## src/rtl/nes_button_events_pkg.sv

```systemverilog
// Shared constants and types for the NES button event unit.
// Button indices, event kind encodings and the scan FSM state type.
package nes_pkg;

    localparam logic [2:0] BTN_A      = 3'd0;
    localparam logic [2:0] BTN_B      = 3'd1;
    localparam logic [2:0] BTN_SELECT = 3'd2;
    localparam logic [2:0] BTN_START  = 3'd3;
    localparam logic [2:0] BTN_UP     = 3'd4;
    localparam logic [2:0] BTN_DOWN   = 3'd5;
    localparam logic [2:0] BTN_LEFT   = 3'd6;
    localparam logic [2:0] BTN_RIGHT  = 3'd7;

    localparam logic [1:0] EVT_PRESS   = 2'b00;
    localparam logic [1:0] EVT_RELEASE = 2'b01;
    localparam logic [1:0] EVT_REPEAT  = 2'b10;

    localparam int EVT_W = 5;

    typedef enum logic {
        ST_IDLE = 1'b0,
        ST_SCAN = 1'b1
    } state_t;

    function automatic logic [EVT_W-1:0] evt_pack(
        input logic [1:0] kind,
        input logic [2:0] idx
    );
        return {kind, idx};
    endfunction

endpackage

```

## src/rtl/nes_button_events_if.sv

```systemverilog
// Poll input and event-queue port bundle of the button event unit.
// slave = event unit side, master = poller/consumer side.
interface nes_button_events_if #(
    parameter int FIFO_DEPTH = 8
);
    import nes_pkg::*;

    logic [7:0]                   buttons;
    logic                         buttons_valid;
    logic [EVT_W-1:0]             evt_data;
    logic                         evt_valid;
    logic                         evt_ready;
    logic [$clog2(FIFO_DEPTH):0]  evt_count;
    logic [7:0]                   held;
    logic                         overflow;
    logic                         clear_overflow;

    modport slave (
        input  buttons, buttons_valid, evt_ready, clear_overflow,
        output evt_data, evt_valid, evt_count, held, overflow
    );

    modport master (
        output buttons, buttons_valid, evt_ready, clear_overflow,
        input  evt_data, evt_valid, evt_count, held, overflow
    );

endinterface

```

## src/rtl/nes_button_events_fifo.sv

```systemverilog
// First-word-fall-through FIFO with a registered occupancy counter.
// A push into a full queue succeeds only when a pop frees a slot that cycle.
module event_fifo #(
    parameter int WIDTH = 5,
    parameter int DEPTH = 8
) (
    input  logic                     i_clk,
    input  logic                     i_rst,
    input  logic                     i_push,
    input  logic [WIDTH-1:0]         i_data,
    input  logic                     i_pop,
    output logic [WIDTH-1:0]         o_data,
    output logic                     o_full,
    output logic                     o_empty,
    output logic [$clog2(DEPTH):0]   o_count,
    output logic                     o_drop
);
    localparam int AW = $clog2(DEPTH);
    localparam int CW = AW + 1;

    logic [WIDTH-1:0] r_mem [DEPTH];
    logic [AW-1:0]    r_wr;
    logic [AW-1:0]    r_rd;
    logic [CW-1:0]    r_count;
    logic             w_push;
    logic             w_pop;

    assign o_full  = (r_count == CW'(DEPTH));
    assign o_empty = (r_count == '0);
    assign w_pop   = i_pop && !o_empty;
    assign w_push  = i_push && (!o_full || w_pop);
    assign o_drop  = i_push && !w_push;
    assign o_count = r_count;
    assign o_data  = o_empty ? '0 : r_mem[r_rd];

    always_ff @(posedge i_clk) begin
        if (w_push) r_mem[r_wr] <= i_data;
    end

    always_ff @(posedge i_clk or posedge i_rst) begin
        if (i_rst) begin
            r_wr    <= '0;
            r_rd    <= '0;
            r_count <= '0;
        end else begin
            if (w_push) r_wr <= r_wr + 1'b1;
            if (w_pop)  r_rd <= r_rd + 1'b1;
            if (w_push && !w_pop)
                r_count <= r_count + CW'(1);
            else if (w_pop && !w_push)
                r_count <= r_count - CW'(1);
        end
    end

endmodule

```

## src/rtl/nes_button_events.sv

```systemverilog
// Turns per-poll NES button snapshots into queued press/release/repeat
// events, scanning one button index per cycle after each accepted poll.
module nes_button_events
    import nes_pkg::*;
#(
    parameter int         REPEAT_DELAY = 30,
    parameter int         REPEAT_RATE  = 6,
    parameter logic [7:0] REPEAT_MASK  = 8'hF0,
    parameter int         FIFO_DEPTH   = 8
) (
    input  logic                 clock,
    input  logic                 reset,
    nes_button_events_if.slave   bus
);
    localparam int CW = $clog2(REPEAT_DELAY + REPEAT_RATE + 1);
    localparam logic [CW-1:0] C_DLY = CW'(REPEAT_DELAY);
    localparam logic [CW-1:0] C_TOP = CW'(REPEAT_DELAY + REPEAT_RATE);

    state_t           r_state;
    state_t           w_state_nxt;
    logic [2:0]       r_idx;
    logic [7:0]       r_held;
    logic [7:0]       r_press;
    logic [7:0]       r_rel;
    logic [7:0]       r_rpt;
    logic [CW-1:0]    r_cnt;
    logic             r_ovf;

    logic             w_accept;
    logic             w_push;
    logic [1:0]       w_kind;
    logic [7:0]       w_m;
    logic [7:0]       w_rpt;
    logic [CW-1:0]    w_cnt_nxt;
    logic [CW-1:0]    w_cnt_inc;
    logic             w_drop;
    logic             w_ovf_set;

    // Repeat counter only tracks the masked buttons held unchanged.
    always_comb begin
        w_m       = bus.buttons & REPEAT_MASK;
        w_cnt_inc = r_cnt + CW'(1);
        w_cnt_nxt = '0;
        w_rpt     = '0;
        if (w_m != '0 && w_m == (r_held & REPEAT_MASK)) begin
            w_cnt_nxt = w_cnt_inc;
            if (w_cnt_inc == C_DLY) begin
                w_rpt = w_m;
            end else if (w_cnt_inc == C_TOP) begin
                w_rpt     = w_m;
                w_cnt_nxt = C_DLY;
            end
        end
    end

    always_comb begin
        w_state_nxt = r_state;
        w_accept    = 1'b0;
        w_push      = 1'b0;
        w_kind      = EVT_PRESS;
        unique case (r_state)
            ST_IDLE: begin
                if (bus.buttons_valid) begin
                    w_accept    = 1'b1;
                    w_state_nxt = ST_SCAN;
                end
            end
            ST_SCAN: begin
                if (r_press[r_idx]) begin
                    w_push = 1'b1;
                    w_kind = EVT_PRESS;
                end else if (r_rel[r_idx]) begin
                    w_push = 1'b1;
                    w_kind = EVT_RELEASE;
                end else if (r_rpt[r_idx]) begin
                    w_push = 1'b1;
                    w_kind = EVT_REPEAT;
                end
                if (r_idx == 3'd7) w_state_nxt = ST_IDLE;
            end
            default: w_state_nxt = ST_IDLE;
        endcase
    end

    assign w_ovf_set = w_drop ||
                       (r_state == ST_SCAN && bus.buttons_valid);

    always_ff @(posedge clock or posedge reset) begin
        if (reset) begin
            r_state <= ST_IDLE;
            r_idx   <= '0;
            r_held  <= '0;
            r_press <= '0;
            r_rel   <= '0;
            r_rpt   <= '0;
            r_cnt   <= '0;
            r_ovf   <= 1'b0;
        end else begin
            r_state <= w_state_nxt;
            if (w_accept) begin
                r_press <= bus.buttons & ~r_held;
                r_rel   <= ~bus.buttons & r_held;
                r_rpt   <= w_rpt;
                r_held  <= bus.buttons;
                r_cnt   <= w_cnt_nxt;
                r_idx   <= '0;
            end else if (r_state == ST_SCAN) begin
                r_idx <= r_idx + 3'd1;
            end
            if (w_ovf_set)
                r_ovf <= 1'b1;
            else if (bus.clear_overflow)
                r_ovf <= 1'b0;
        end
    end

    event_fifo #(
        .WIDTH (EVT_W),
        .DEPTH (FIFO_DEPTH)
    ) u_fifo (
        .i_clk   (clock),
        .i_rst   (reset),
        .i_push  (w_push),
        .i_data  (evt_pack(w_kind, r_idx)),
        .i_pop   (bus.evt_ready),
        .o_data  (bus.evt_data),
        .o_full  (),
        .o_empty (),
        .o_count (bus.evt_count),
        .o_drop  (w_drop)
    );

    assign bus.evt_valid = (bus.evt_count != '0);
    assign bus.held      = r_held;
    assign bus.overflow  = r_ovf;

endmodule

```

## src/flat_wrapper.sv

```systemverilog
// flat-port wrapper written by rule: the top's interface ports become plain ports
module nes_button_events_flat import nes_pkg::*;
#(
    parameter int         REPEAT_DELAY = 30,
    parameter int         REPEAT_RATE  = 6,
    parameter logic [7:0] REPEAT_MASK  = 8'hF0,
    parameter int         FIFO_DEPTH   = 8
)
  (clock, reset, bus_buttons, bus_buttons_valid, bus_evt_ready, bus_clear_overflow, bus_evt_data, bus_evt_valid, bus_evt_count, bus_held, bus_overflow);
  nes_button_events_if #(.FIFO_DEPTH(FIFO_DEPTH)) bus_i ();
  input  logic clock;
  input  logic reset;
  input wire logic [$bits(bus_i.buttons)-1:0] bus_buttons;
  input wire logic [$bits(bus_i.buttons_valid)-1:0] bus_buttons_valid;
  input wire logic [$bits(bus_i.evt_ready)-1:0] bus_evt_ready;
  input wire logic [$bits(bus_i.clear_overflow)-1:0] bus_clear_overflow;
  output wire logic [$bits(bus_i.evt_data)-1:0] bus_evt_data;
  output wire logic [$bits(bus_i.evt_valid)-1:0] bus_evt_valid;
  output wire logic [$bits(bus_i.evt_count)-1:0] bus_evt_count;
  output wire logic [$bits(bus_i.held)-1:0] bus_held;
  output wire logic [$bits(bus_i.overflow)-1:0] bus_overflow;
  assign bus_i.buttons = bus_buttons;
  assign bus_i.buttons_valid = bus_buttons_valid;
  assign bus_i.evt_ready = bus_evt_ready;
  assign bus_i.clear_overflow = bus_clear_overflow;
  assign bus_evt_data = bus_i.evt_data;
  assign bus_evt_valid = bus_i.evt_valid;
  assign bus_evt_count = bus_i.evt_count;
  assign bus_held = bus_i.held;
  assign bus_overflow = bus_i.overflow;
  nes_button_events #(.REPEAT_DELAY(REPEAT_DELAY), .REPEAT_RATE(REPEAT_RATE), .REPEAT_MASK(REPEAT_MASK), .FIFO_DEPTH(FIFO_DEPTH)) u_core (.clock(clock), .reset(reset), .bus(bus_i));
endmodule
```

## config.mk

```make
export PLATFORM = asap7
export DESIGN_NAME = nes_button_events_flat
export DESIGN_NICKNAME = d
export VERILOG_FILES = /design/src/rtl/nes_button_events_pkg.sv /design/src/rtl/nes_button_events_if.sv /design/src/rtl/nes_button_events_fifo.sv /design/src/rtl/nes_button_events.sv /design/src/flat_wrapper.sv
export SDC_FILE = /design/constraint.sdc
export NUM_CORES = 1
export LEC_CHECK = 0
export BUFFER_PORTS_ARGS = -buffer_cell BUFx2_ASAP7_75t_R
export CAP_MARGIN = 20
export CORE_MARGIN = 1.2
export CORE_UTILIZATION = 60
export CORNER = BC
export DETAILED_ROUTE_END_ITERATION = 8
export GPL_TIMING_DRIVEN = 1
export PLACE_DENSITY = 0.83
export SLEW_MARGIN = 40
export SYNTH_ARGS = -nofsm -noshare
export SYNTH_HDL_FRONTEND = slang
export SYNTH_SLANG_ARGS = --single-unit
```

## constraint.sdc

```tcl
# times in ps, capacitances in fF
create_clock -name clock -period 405 [get_ports clock]
set_input_delay 60.75 -clock clock [delete_from_list [all_inputs] [get_ports clock]]
set_output_delay 60.75 -clock clock [all_outputs]
set_load 0.5 [all_outputs]
```

==> results by group, run 1 <==
Pwr
  • Switching share of power: 0.393
  • P_int: approximately 1.2 mW
  • Power share of the clock group: 0.112
  • Comb pwr share: 0.530
  • Worst VDD drop: 10.4 mV
  • P per Cell Area: about 26000 nW/um^2
  • Flop pwr share: 0.358
  • Leakage: ~41 nW
  • Total Power: approximately 2.0 mW
  • Switching power: between 700 and 800 uW

Finish
  • Fraction of layout instances using a drive strength above 1: 0.273
  • Antenna diodes: 0
  • Layout Utilization: 0.674
  • Fillcell total: slightly below 600
  • Layout net count: approximately 600
  • Area growth syn-to-layout: 8.67%

Setup path
  • Worst Path Required: 440 ps
  • Most frequent CP cell: OA211x2
  • R2R setup slack: a little under 60 ps
  • Reg-to-reg endpoint: u_core.u_fifo.o_count[1]$_DFFE_PP0P_
  • Critical-path maximum fanout: 22
  • Worst setup SP type: register
  • FF-to-FF Start: u_core.r_idx[0]$_DFFE_PP0P_
  • Data arrival, critical path: approximately 380 ps
  • Reg2Reg Depth: 12
  • Crit path capture type: register
  • Critical Path Max Stage Delay: 61 ps
  • Worst path slowest cell: DFFASRHQNx1
  • Critical-path cell list: BUFx6f -> NAND2x1 -> OA211x2 -> OR3x2 -> AO22x2 -> OA211x2 -> INVx1 -> FAx1 -> AND2x2 -> OA211x2 -> AO21x1 -> AOI211x1
  • Critical path class: register to register

Floorplanning
  • Die extent in x: ~13 um
  • Total core area: about 110 sq um
  • # IOs: 32
  • Initial Util: 0.620
  • Die Ht: approximately 13 um
  • Die area: about 170 sq um
  • Std-Cell Rows: 39

Clock tree
  • H-tree levels: 3
  • Clock transition at path regs: 20 ps
  • CTS sink count: 89
  • Total CTS buffers: 9
  • Worst-case clock buffer depth: 2
  • Post-CTS Setup Inserts: 0
  • Clk Latency, worst-skew pair: between 40 and 50 ps
  • CTS tree: done
  • # hold bufs at CTS: 0
  • Clk root buf: BUFx4
  • Post-CTS resize count: 0

Route
  • Detailed-router iteration count before antenna repair: 4
  • ANT nets after route: 0
  • Avg WL per Cell: 1.85 um
  • Final WL: between 1000 and 1500 um
  • Wl on M2: roughly 440 um
  • Via count: approximately 4.8k
  • Starting DRT DRC Count: 140
  • M4 routed WL: 124 um
  • DR vias/cell: a little over 7
  • DRC errors left: 0
  • M3 wire length: 631 um

Yosys
  • Synth area leaders: DFFASRHQNx1 26%, DFFHQNx1 17%, NAND2x1 6.2%
  • Syn_area_per_cell: ~0.14 sq um
  • Most numerous cell in the Yosys netlist: INVx1
  • Count of cell types in the netlist: 39
  • Asr flop ratio synth: 0.551
  • Share of the synthesized area in the top cell type: 0.265
  • #FFs+latches synth: 89
  • Mapped Area: between 70 and 80 sq um
  • Yosys top cell by area: DFFASRHQNx1
  • Commonest cells post-synth: 70 x INVx1, 50 x NAND2x1, 49 x DFFASRHQNx1
  • Main synth FF type: DFFASRHQNx1
  • Gate Count Post-Synth: around 520
  • Ys Warns: 1
  • Post-synthesis sequential area ratio: 0.431

GRT
  • Grt ovf: 0
  • First-pass GRT wire length: roughly 2100 um
  • Total GRT Usage: 0.0887
  • Pin count of the biggest net entering global routing: 34
  • Number of global-route vias before repair: approximately 4.5k

Timing
  • Final Cycle Share: 0.855
  • Fin crit period: between 300 and 400 ps
  • Endpoints failing hold: 0
  • Pins over their slew limit: 0
  • Clock skew: approximately 3.3 ps
  • Hold_ws: about 26 ps
  • # setup viols final: 0
  • Worst Tran Pin Value: approximately 170 ps
  • Fmax: slightly below 3000 MHz
  • Final setup TNS: 0 ps
  • RSZ-0062 raised after global routing: no
  • Max-slew headroom: 0.477

Flow run
  • Max-Cap Viols: 0

Worst hold path
  • Launch point of the worst hold path: bus_clear_overflow
  • Hold path endpoint: u_core.bus.overflow$_DFFE_PP0P_
  • Hold depth: 3
  • Hold Crit Class: input port to register

Placed design
  • RePlAce Congestion: 0.579
  • Dpl hpwl: 891 um
  • IO buf count: 31

Run status
  • Status: finished, final reports clean
==> layout by cell type, fill, tap and decap left out, types with 5 or more instances in the layout <==
master	n
INVx1	70
NAND2x1	50
DFFASRHQNx1	49
TIEHIx1	49
OR3x1	40
DFFHQNx1	40
OA211x2	36
OA21x2	32
BUFx2	32
AND3x1	28
AO21x1	22
AOI21x1	20
OAI21x1	18
AND4x1	12
OR2x2	10
AND2x2	9
AO22x1	9
BUFx4	9
NOR2x1	8
XNOR2x2	8
AND5x1	5
==> power by group through the flow <==
stage	clock network [mW]	logic, mW	registers (mW)
2_1_floorplan	0	1.05	0.687
3_3_place_gp	0	1.05	0.731
3_5_place_dp	0	1.07	0.734
4_1_cts	0.228	1.07	0.722
5_1_grt	0.239	1.12	0.732
6_report	0.226	1.07	0.722
==> per-stage QoR <==
step	cell area [sq um]	std cells	setup WS [ps]
6_report	76.2	667	58.7
5_1_grt	76.2	667	52.5
4_1_cts	76.2	667	62.8
3_5_place_dp	74.3	651	67.3
3_3_place_gp	74.3	651	74.2
2_1_floorplan	72.3	567	97.5
==> sequential cells by signal (all words and copies together), names as in the netlist <==
register,cells
u_core.u_fifo.r_mem,40
u_core.bus.held,8
u_core.r_press,8
u_core.r_rel,8
u_core.r_cnt,6
u_core.r_rpt,4
u_core.u_fifo.o_count,4
u_core.r_idx,3
u_core.u_fifo.r_rd,3
u_core.u_fifo.r_wr,3
u_core.bus.overflow,1
u_core.r_state,1
==> worst max-delay path: cells and delay by family (launching register included) <==
family / cells / cell delay [ps]
AOI/OAI and AO/OA: 6 / 134
adders and majority gates: 1 / 37
buffers and inverters: 2 / 37
DFF: 1 / 61
and+or+nand+nor: 3 / 58
==> final cells by class <==
| type | instances | area [sq um] | area share |
|---|---|---|---|
| sequential | 89 | 30.2 | 0.397 |
| tap | 78 | 2.27 | 0.0298 |
| clock inverter | 1 | 0.0583 | 0.000765 |
| inverter | 72 | 3.19 | 0.0419 |
| timing repair buffer | 36 | 2.76 | 0.0361 |
| multi-input combinational | 327 | 33.7 | 0.441 |
| tie | 49 | 2.14 | 0.0281 |
| clock buffer | 15 | 1.92 | 0.0252 |
==> kinds of logic (layout without fill, tap and decap cells) <==
| logic type | Yosys count | after routing | share of synthesized area |
|---|---|---|---|
| AND/OR/NAND/NOR | 170 | 170 | 0.220 |
| AO/OA/AOI/OAI | 144 | 144 | 0.230 |
| buffers and inverters | 102 | 124 | 0.0887 |
| flip-flops | 89 | 89 | 0.431 |
| XOR/XNOR | 12 | 12 | 0.0274 |
| adder cells (fa/ha/maj) | 1 | 1 | 0.00291 |
| other | 1 | 49 | 0.000623 |
==> routing by layer <==
layer | track usage | part of all wire | vias to the layer above
M4 | 0.0282 | 0.10 | 33
M1 | - | - | 1850
M6 | 0 | 0 | 0
M3 | 0.183 | 0.51 | 281
M5 | 0.0295 | 0.030 | 0
M2 | 0.192 | 0.36 | 2624
M7 | 0 | 0 | -
==> how the worst max path moves through the flow <==
stage | slack [ps] | endpoint | from | cells after the start
3_5_place_dp | 67 | u_core.u_fifo.o_count[1]$_DFFE_PP0P_ | u_core.r_idx[0]$_DFFE_PP0P_ | 12
6_report | 59 | u_core.u_fifo.o_count[1]$_DFFE_PP0P_ | u_core.r_idx[0]$_DFFE_PP0P_ | 12
2_1_floorplan | 97 | u_core.u_fifo.o_count[1]$_DFFE_PP0P_ | u_core.r_idx[2]$_DFFE_PP0P_ | 11
5_1_grt | 52 | u_core.u_fifo.o_count[1]$_DFFE_PP0P_ | u_core.r_idx[0]$_DFFE_PP0P_ | 12
4_1_cts | 63 | u_core.u_fifo.o_count[1]$_DFFE_PP0P_ | u_core.r_idx[0]$_DFFE_PP0P_ | 12
3_3_place_gp | 74 | u_core.u_fifo.o_count[1]$_DFFE_PP0P_ | u_core.r_idx[0]$_DFFE_PP0P_ | 12
Power figures use the tool's default switching activity.
==> inputs of run 2 (changes only) <==
CORE_ASPECT_RATIO = 0.6   (was not set)
==> results by group, run 2 (same netlist as run 1, synthesis figures left out) <==
Timing
  • # setup viols final: 0 (unchanged)
  • Final Cycle Share: 0.850 (was 0.855)
  • Clock skew: 3.24 ps (was 3.26 ps)
  • Fmax: 2900 MHz (was 2890 MHz)
  • Endpoints failing hold: 0 (unchanged)
  • Pins over their slew limit: 0 (unchanged)
  • Fin crit period: 344 ps (was 346 ps)
  • Final setup TNS: 0 ps (unchanged)
  • Max-slew headroom: 0.473 (was 0.477)
  • RSZ-0062 raised after global routing: no (unchanged)
  • Worst Tran Pin Value: 169 ps (was 167 ps)

GRT
  • Total GRT Usage: 0.0930 (was 0.0887)
  • First-pass GRT wire length: 2120 um (was 2050 um)
  • Grt ovf: 0 (unchanged)
  • Number of global-route vias before repair: 4320 (was 4450)
  • Pin count of the biggest net entering global routing: 50 (was 34)

Setup path
  • FF-to-FF Start: u_core.r_idx[0]$_DFFE_PP0P_ (unchanged)
  • Critical-path cell list: BUFx6f -> NAND2x1 -> OA211x2 -> OR3x1 -> AO22x2 -> OA211x2 -> INVx1 -> FAx1 -> AND2x2 -> OA211x2 -> AO21x1 -> AOI211x1 (was BUFx6f -> NAND2x1 -> OA211x2 -> OR3x2 -> AO22x2 -> OA211x2 -> INVx1 -> FAx1 -> AND2x2 -> OA211x2 -> AO21x1 -> AOI211x1)
  • Critical-path maximum fanout: 22 (unchanged)
  • Critical Path End: u_core.u_fifo.o_count[1]$_DFFE_PP0P_ (unchanged)
  • Worst Path Required: 438 ps (was 440 ps)
  • R2R setup slack: 61 ps (was 59 ps)
  • Critical Path Max Stage Delay: 61 ps (about the same)
  • Most frequent CP cell: OA211x2 (unchanged)
  • Reg-to-reg endpoint: u_core.u_fifo.o_count[1]$_DFFE_PP0P_ (unchanged)
  • CP Launch Point: u_core.r_idx[0]$_DFFE_PP0P_ (unchanged)
  • Worst path slowest cell: DFFASRHQNx1 (unchanged)
  • Critical path class: register to register (unchanged)
  • Worst setup SP type: register (unchanged)
  • Crit path capture type: register (unchanged)
  • Reg2Reg Depth: 12 (unchanged)
  • Data arrival, critical path: 378 ps (was 382 ps)

Clock tree
  • CTS sink count: 89 (unchanged)
  • Clk root buf: BUFx4 (unchanged)
  • Worst-case clock buffer depth: 2 (unchanged)
  • CTS tree: done (unchanged)
  • Total CTS buffers: 9 (unchanged)
  • # hold bufs at CTS: 0 (unchanged)
  • Post-CTS resize count: 0 (unchanged)
  • Clock transition at path regs: 20 ps (about the same)
  • Post-CTS Setup Inserts: 0 (unchanged)
  • Clk Latency, worst-skew pair: 48 ps (was 49 ps)
  • H-tree levels: 3 (unchanged)

Route
  • Detailed-router iteration count before antenna repair: 4 (unchanged)
  • Via count: 4962 (was 4788)
  • DRC errors left: 0 (unchanged)
  • Avg WL per Cell: 2.04 um (was 1.85 um)
  • ANT nets after route: 0 (unchanged)
  • Starting DRT DRC Count: 165 (was 140)
  • DR vias/cell: 7.65 (was 7.18)
  • Final WL: 1320 um (was 1240 um)

Floorplanning
  • Die area: 176 sq um (was 175 sq um)
  • Die Ht: 10.8 um (was 13.2 um)
  • Std-Cell Rows: 30 (was 39)
  • # IOs: 32 (unchanged)
  • Initial Util: 0.624 (was 0.620)
  • Die extent in x: 16.4 um (was 13.2 um)
  • Total core area: 112 sq um (was 113 sq um)

Pwr
  • Leakage: 40.3 nW (was 40.7 nW)
  • P per Cell Area: 26600 nW/um^2 (was 26500 nW/um^2)
  • Worst VDD drop: 9.21 mV (was 10.4 mV)

Placed design
  • Dpl hpwl: 983 um (was 891 um)
  • Post-DP Area: 73.7 sq um (was 74.3 sq um)
  • IO buf count: 31 (unchanged)
  • RePlAce Congestion: 0.587 (was 0.579)
  • Placed instance count: 633 (was 651)

Finish
  • Layout Utilization: 0.670 (was 0.674)
  • Commonest non-fill, non-tap cell in the layout: INVx1 (unchanged)
  • Area growth syn-to-layout: 7.38% (was 8.67%)
  • Antenna diodes: 0 (unchanged)
  • Most frequent cells in the layout: 71 x INVx1, 50 x NAND2x1, 49 x DFFASRHQNx1, 49 x TIEHIx1 (was 70 x INVx1, 50 x NAND2x1, 49 x DFFASRHQNx1, 49 x TIEHIx1)
  • Fillcell total: 550 (was 582)
  • Most flops, register: u_core.u_fifo.r_mem (unchanged)
  • Max reg flops: 40 (unchanged)
  • Final instance area: 75.3 sq um (was 76.2 sq um)
  • Non-filler instance count after layout: 649 (was 667)
  • Fraction of layout instances using a drive strength above 1: 0.272 (was 0.273)
  • Layout net count: 598 (unchanged)

Worst hold path
  • Launch point of the worst hold path: bus_clear_overflow (unchanged)
  • Hold Crit Class: input port to register (unchanged)

Flow run
  • Max-Cap Viols: 0 (unchanged)

Run status
  • Status: finished, final reports clean (unchanged)
run 2: cell types whose count changed in the layout (fill, tap and decap cells not counted):
cell and delta:
BUFx8 -4, INVx2 -1, BUFx2 +1, BUFx4f +1
INVx3 +2, INVx1 +1
run 2: per-layer routing:
layer | routed length (um) | vias up | part of all wire | GRT usage
M7 | 0 | - | 0 | 0
M3 | 579 | 382 | 0.44 | 0.159
M5 | 21 | 0 | 0.016 | 0.0167
M1 | - | 1850 | - | -
M6 | 0 | 0 | 0 | 0
M4 | 186 | 28 | 0.14 | 0.0366
M2 | 536 | 2702 | 0.41 | 0.244
run 2: worst min-delay path by stage:
stage	end	slack, ps	cells past startpoint
3_3_place_gp	u_core.u_fifo.r_mem[6][3]$_DFFE_PP_	35	1
2_1_floorplan	u_core.u_fifo.r_mem[5][3]$_DFFE_PP_	34	1
3_5_place_dp	u_core.u_fifo.r_mem[5][4]$_DFFE_PP_	35	1
6_report	u_core.bus.overflow$_DFFE_PP0P_	25	3
4_1_cts	u_core.bus.overflow$_DFFE_PP0P_	26	3
5_1_grt	u_core.bus.overflow$_DFFE_PP0P_	24	3
run 2: critical path, delay by kind of cell (launching register included):
kind / cells / cell delay, ps
fa+ha+maj: 1 / 37
buf+inv: 2 / 37
simple gates: 3 / 56
flops: 1 / 61
compound gates: 6 / 135
run 2: area by class of cell:
| cell class | count | area, sq um | share of cell area |
|---|---|---|---|
| multi-input combinational | 327 | 33.7 | 0.447 |
| sequential | 89 | 30.2 | 0.401 |
| inverter | 72 | 3.19 | 0.0424 |
| timing repair buffer | 36 | 2.76 | 0.0366 |
| tie | 49 | 2.14 | 0.0284 |
| tap | 60 | 1.75 | 0.0232 |
| clock buffer | 13 | 1.41 | 0.0188 |
| clock inverter | 3 | 0.190 | 0.00252 |
run 2: through the flow:
step | total power [mW] | worst slack [ps] | hold WS [ps]
after floorplan | 1.74 | 97.5 | 34.0
final | 2.00 | 60.7 | 25.4
after global placement | 1.79 | 74.5 | 35.1
after CTS | 1.99 | 65.1 | 25.6
after detailed placement | 1.81 | 67.6 | 35.3
after global routing | 2.07 | 51.0 | 24.5
run 2: power breakdown:
part	leakage (nW)	total, mW	switching, mW	internal [mW]
Sequential	11.5	0.726	0.154	0.572
Combinational	27.6	1.08	0.547	0.535
Clock	1.20	0.194	0.108	0.0851
==> inputs of run 3 (changes only) <==
CORE_UTILIZATION = 46   (was 60)
PLACE_DENSITY = 0.67   (was 0.83)
==> results by group, run 3 (same netlist as run 1, synthesis figures left out) <==
Clock tree
  • Clk Latency, worst-skew pair: 50 ps (was 48 ps)
  • H-tree levels: 3 (unchanged)
  • # hold bufs at CTS: 0 (unchanged)
  • Post-CTS Setup Inserts: 0 (unchanged)
  • CTS sink count: 89 (unchanged)
  • Worst-case clock buffer depth: 2 (unchanged)
  • Clock transition at path regs: 22 ps (was 20 ps)
  • CTS tree: done (unchanged)
  • Total CTS buffers: 9 (unchanged)
  • Clk root buf: BUFx4 (unchanged)
  • Post-CTS resize count: 0 (unchanged)

Route
  • DR vias/cell: 7.58 (was 7.65)
  • Final WL: 1430 um (was 1320 um)
  • Via count: 4981 (was 4962)
  • ANT nets after route: 0 (unchanged)
  • M4 routed WL: 169 um (was 186 um)
  • M3 wire length: 593 um (was 579 um)
  • DRC errors left: 0 (unchanged)
  • Avg WL per Cell: 2.18 um (was 2.04 um)
  • Detailed-router iteration count before antenna repair: 4 (unchanged)
  • Starting DRT DRC Count: 179 (was 165)
  • Wl on M2: 634 um (was 536 um)

Pwr
  • Total Power: 2.01 mW (was 2.00 mW)
  • Worst VDD drop: 9.70 mV (was 9.21 mV)
  • Leakage: 40.3 nW (about the same)
  • P per Cell Area: 26600 nW/um^2 (about the same)

Worst hold path
  • Launch point of the worst hold path: bus_clear_overflow (unchanged)
  • Hold depth: 3 (unchanged)
  • Hold path endpoint: u_core.bus.overflow$_DFFE_PP0P_ (unchanged)
  • Hold Crit Class: input port to register (unchanged)

Floorplanning
  • Total core area: 146 sq um (was 112 sq um)
  • # IOs: 32 (unchanged)
  • Initial Util: 0.481 (was 0.624)
  • Die Ht: 12.0 um (was 10.8 um)
  • Std-Cell Rows: 34 (was 30)
  • Die extent in x: 18.3 um (was 16.4 um)
  • Die area: 219 sq um (was 176 sq um)

Finish
  • Most frequent cells in the layout: 70 x INVx1, 50 x NAND2x1, 49 x DFFASRHQNx1, 49 x TIEHIx1 (was 71 x INVx1, 50 x NAND2x1, 49 x DFFASRHQNx1, 49 x TIEHIx1)
  • Max reg flops: 40 (unchanged)
  • Fillcell total: 746 (was 550)
  • Area of the multi-input gates: 33.7 sq um (unchanged)
  • Sequential cell area: 30.2 sq um (unchanged)
  • Antenna diodes: 0 (unchanged)
  • Commonest non-fill, non-tap cell in the layout: INVx1 (unchanged)
  • Most flops, register: u_core.u_fifo.r_mem (unchanged)
  • Layout net count: 598 (unchanged)
  • Area growth syn-to-layout: 7.67% (was 7.38%)
  • Fraction of layout instances using a drive strength above 1: 0.273 (was 0.272)

Placed design
  • IO buf count: 31 (unchanged)
  • RePlAce Congestion: 0.574 (was 0.587)
  • Dpl hpwl: 1030 um (was 983 um)

Timing
  • Fmax: 2880 MHz (was 2900 MHz)
  • Clock skew: 3.96 ps (was 3.24 ps)
  • # setup viols final: 0 (unchanged)
  • Final setup TNS: 0 ps (unchanged)
  • Hold_ws: 24.0 ps (was 25.4 ps)
  • Worst Tran Pin Value: 172 ps (was 169 ps)
  • Endpoints failing hold: 0 (unchanged)
  • Final Cycle Share: 0.857 (was 0.850)
  • Pins over their slew limit: 0 (unchanged)
  • Fin crit period: 347 ps (was 344 ps)
  • Max-slew headroom: 0.463 (was 0.473)
  • RSZ-0062 raised after global routing: no (unchanged)

Flow run
  • Max-Cap Viols: 0 (unchanged)

GRT
  • First-pass GRT wire length: 2260 um (was 2120 um)
  • Number of global-route vias before repair: 4387 (was 4320)
  • Total GRT Usage: 0.0803 (was 0.0930)
  • Grt ovf: 0 (unchanged)
  • Pin count of the biggest net entering global routing: 50 (unchanged)

Setup path
  • Most frequent CP cell: OA211x2 (unchanged)
  • Data arrival, critical path: 382 ps (was 378 ps)
  • FF-to-FF Start: u_core.r_idx[0]$_DFFE_PP0P_ (unchanged)
  • R2R setup slack: 58 ps (was 61 ps)
  • CP Buf/Inv Count: 2 (unchanged)
  • Critical-path maximum fanout: 22 (unchanged)
  • Family with the most delay on the worst path: compound AO/OA/AOI/OAI gates (unchanged)
  • Crit path capture type: register (unchanged)
  • Critical path depth in cells: 12 (unchanged)
  • Reg-to-reg endpoint: u_core.u_fifo.o_count[1]$_DFFE_PP0P_ (unchanged)
  • Worst path slowest cell: DFFASRHQNx1 (unchanged)
  • Critical-path cell list: BUFx6f -> NAND2x1 -> OA211x2 -> OR3x1 -> AO22x2 -> OA211x2 -> INVx1 -> FAx1 -> AND2x2 -> OA211x2 -> AO21x1 -> AOI211x1 (unchanged)
  • Worst setup SP type: register (unchanged)
  • Critical Path Max Stage Delay: 61 ps (about the same)
  • Critical path class: register to register (unchanged)
  • Reg2Reg Depth: 12 (unchanged)
  • Worst Path Required: 441 ps (was 438 ps)

Run status
  • Status: finished, final reports clean (unchanged)
## run 3: cell count changes in the layout (fill, tap and decap cells not counted), sizes merged
cell,before,now
BUF,49,46
INV,75,78
## run 3: worst max path at each step
stage | start | end | slack [ps]
2_1_floorplan | u_core.r_idx[2]$_DFFE_PP0P_ | u_core.u_fifo.o_count[1]$_DFFE_PP0P_ | 97
3_3_place_gp | u_core.r_idx[0]$_DFFE_PP0P_ | u_core.u_fifo.o_count[1]$_DFFE_PP0P_ | 74
3_5_place_dp | u_core.r_idx[0]$_DFFE_PP0P_ | u_core.u_fifo.o_count[1]$_DFFE_PP0P_ | 66
4_1_cts | u_core.r_idx[0]$_DFFE_PP0P_ | u_core.u_fifo.o_count[1]$_DFFE_PP0P_ | 62
5_1_grt | u_core.r_idx[0]$_DFFE_PP0P_ | u_core.u_fifo.o_count[1]$_DFFE_PP0P_ | 50
6_report | u_core.r_idx[0]$_DFFE_PP0P_ | u_core.u_fifo.o_count[1]$_DFFE_PP0P_ | 58
## run 3: per-stage QoR
| step | util | cell area (sq um) | cells | setup WS (ps) |
|---|---|---|---|---|
| floorplan | - | 72.3 | 567 | 97.5 |
| global placement | 0.508 | 74.0 | 641 | 73.8 |
| detailed placement | 0.508 | 74.0 | 641 | 66.2 |
| CTS | 0.518 | 75.5 | 657 | 62.0 |
| global route | 0.518 | 75.5 | 657 | 49.8 |
| finish | 0.518 | 75.5 | 657 | 58.1 |
## run 3: report_power, final
part           switching (mW)  internal [mW]
combinational           0.556          0.535
sequential              0.154          0.572
clock                   0.124         0.0695
## run 3: worst register-to-register path: cells and delay by family, from the launching register on
family / cells / stage delay (ps)
buf+inv: 2 / 37
compound gates: 6 / 136
simple gates: 3 / 62
flops: 1 / 61
fa+ha+maj: 1 / 38
## run 3: area by class of cell
type | count | area share
clock buffers | 10 | 0.0137
multi-input cells | 327 | 0.445
repair buffers | 36 | 0.0365
well taps | 68 | 0.0262
clock inverters | 6 | 0.00714
inverters | 72 | 0.0423
flip-flops and latches | 89 | 0.400
tie cells | 49 | 0.0284
## run 3: layer usage
layer  vias up  track usage  part of all wire
M7           -            0                 0
M6           0            0                 0
M5           0       0.0185             0.022
M4          36       0.0244              0.12
M3         376        0.135              0.41
M2        2719        0.217              0.44
M1        1850            -                 -
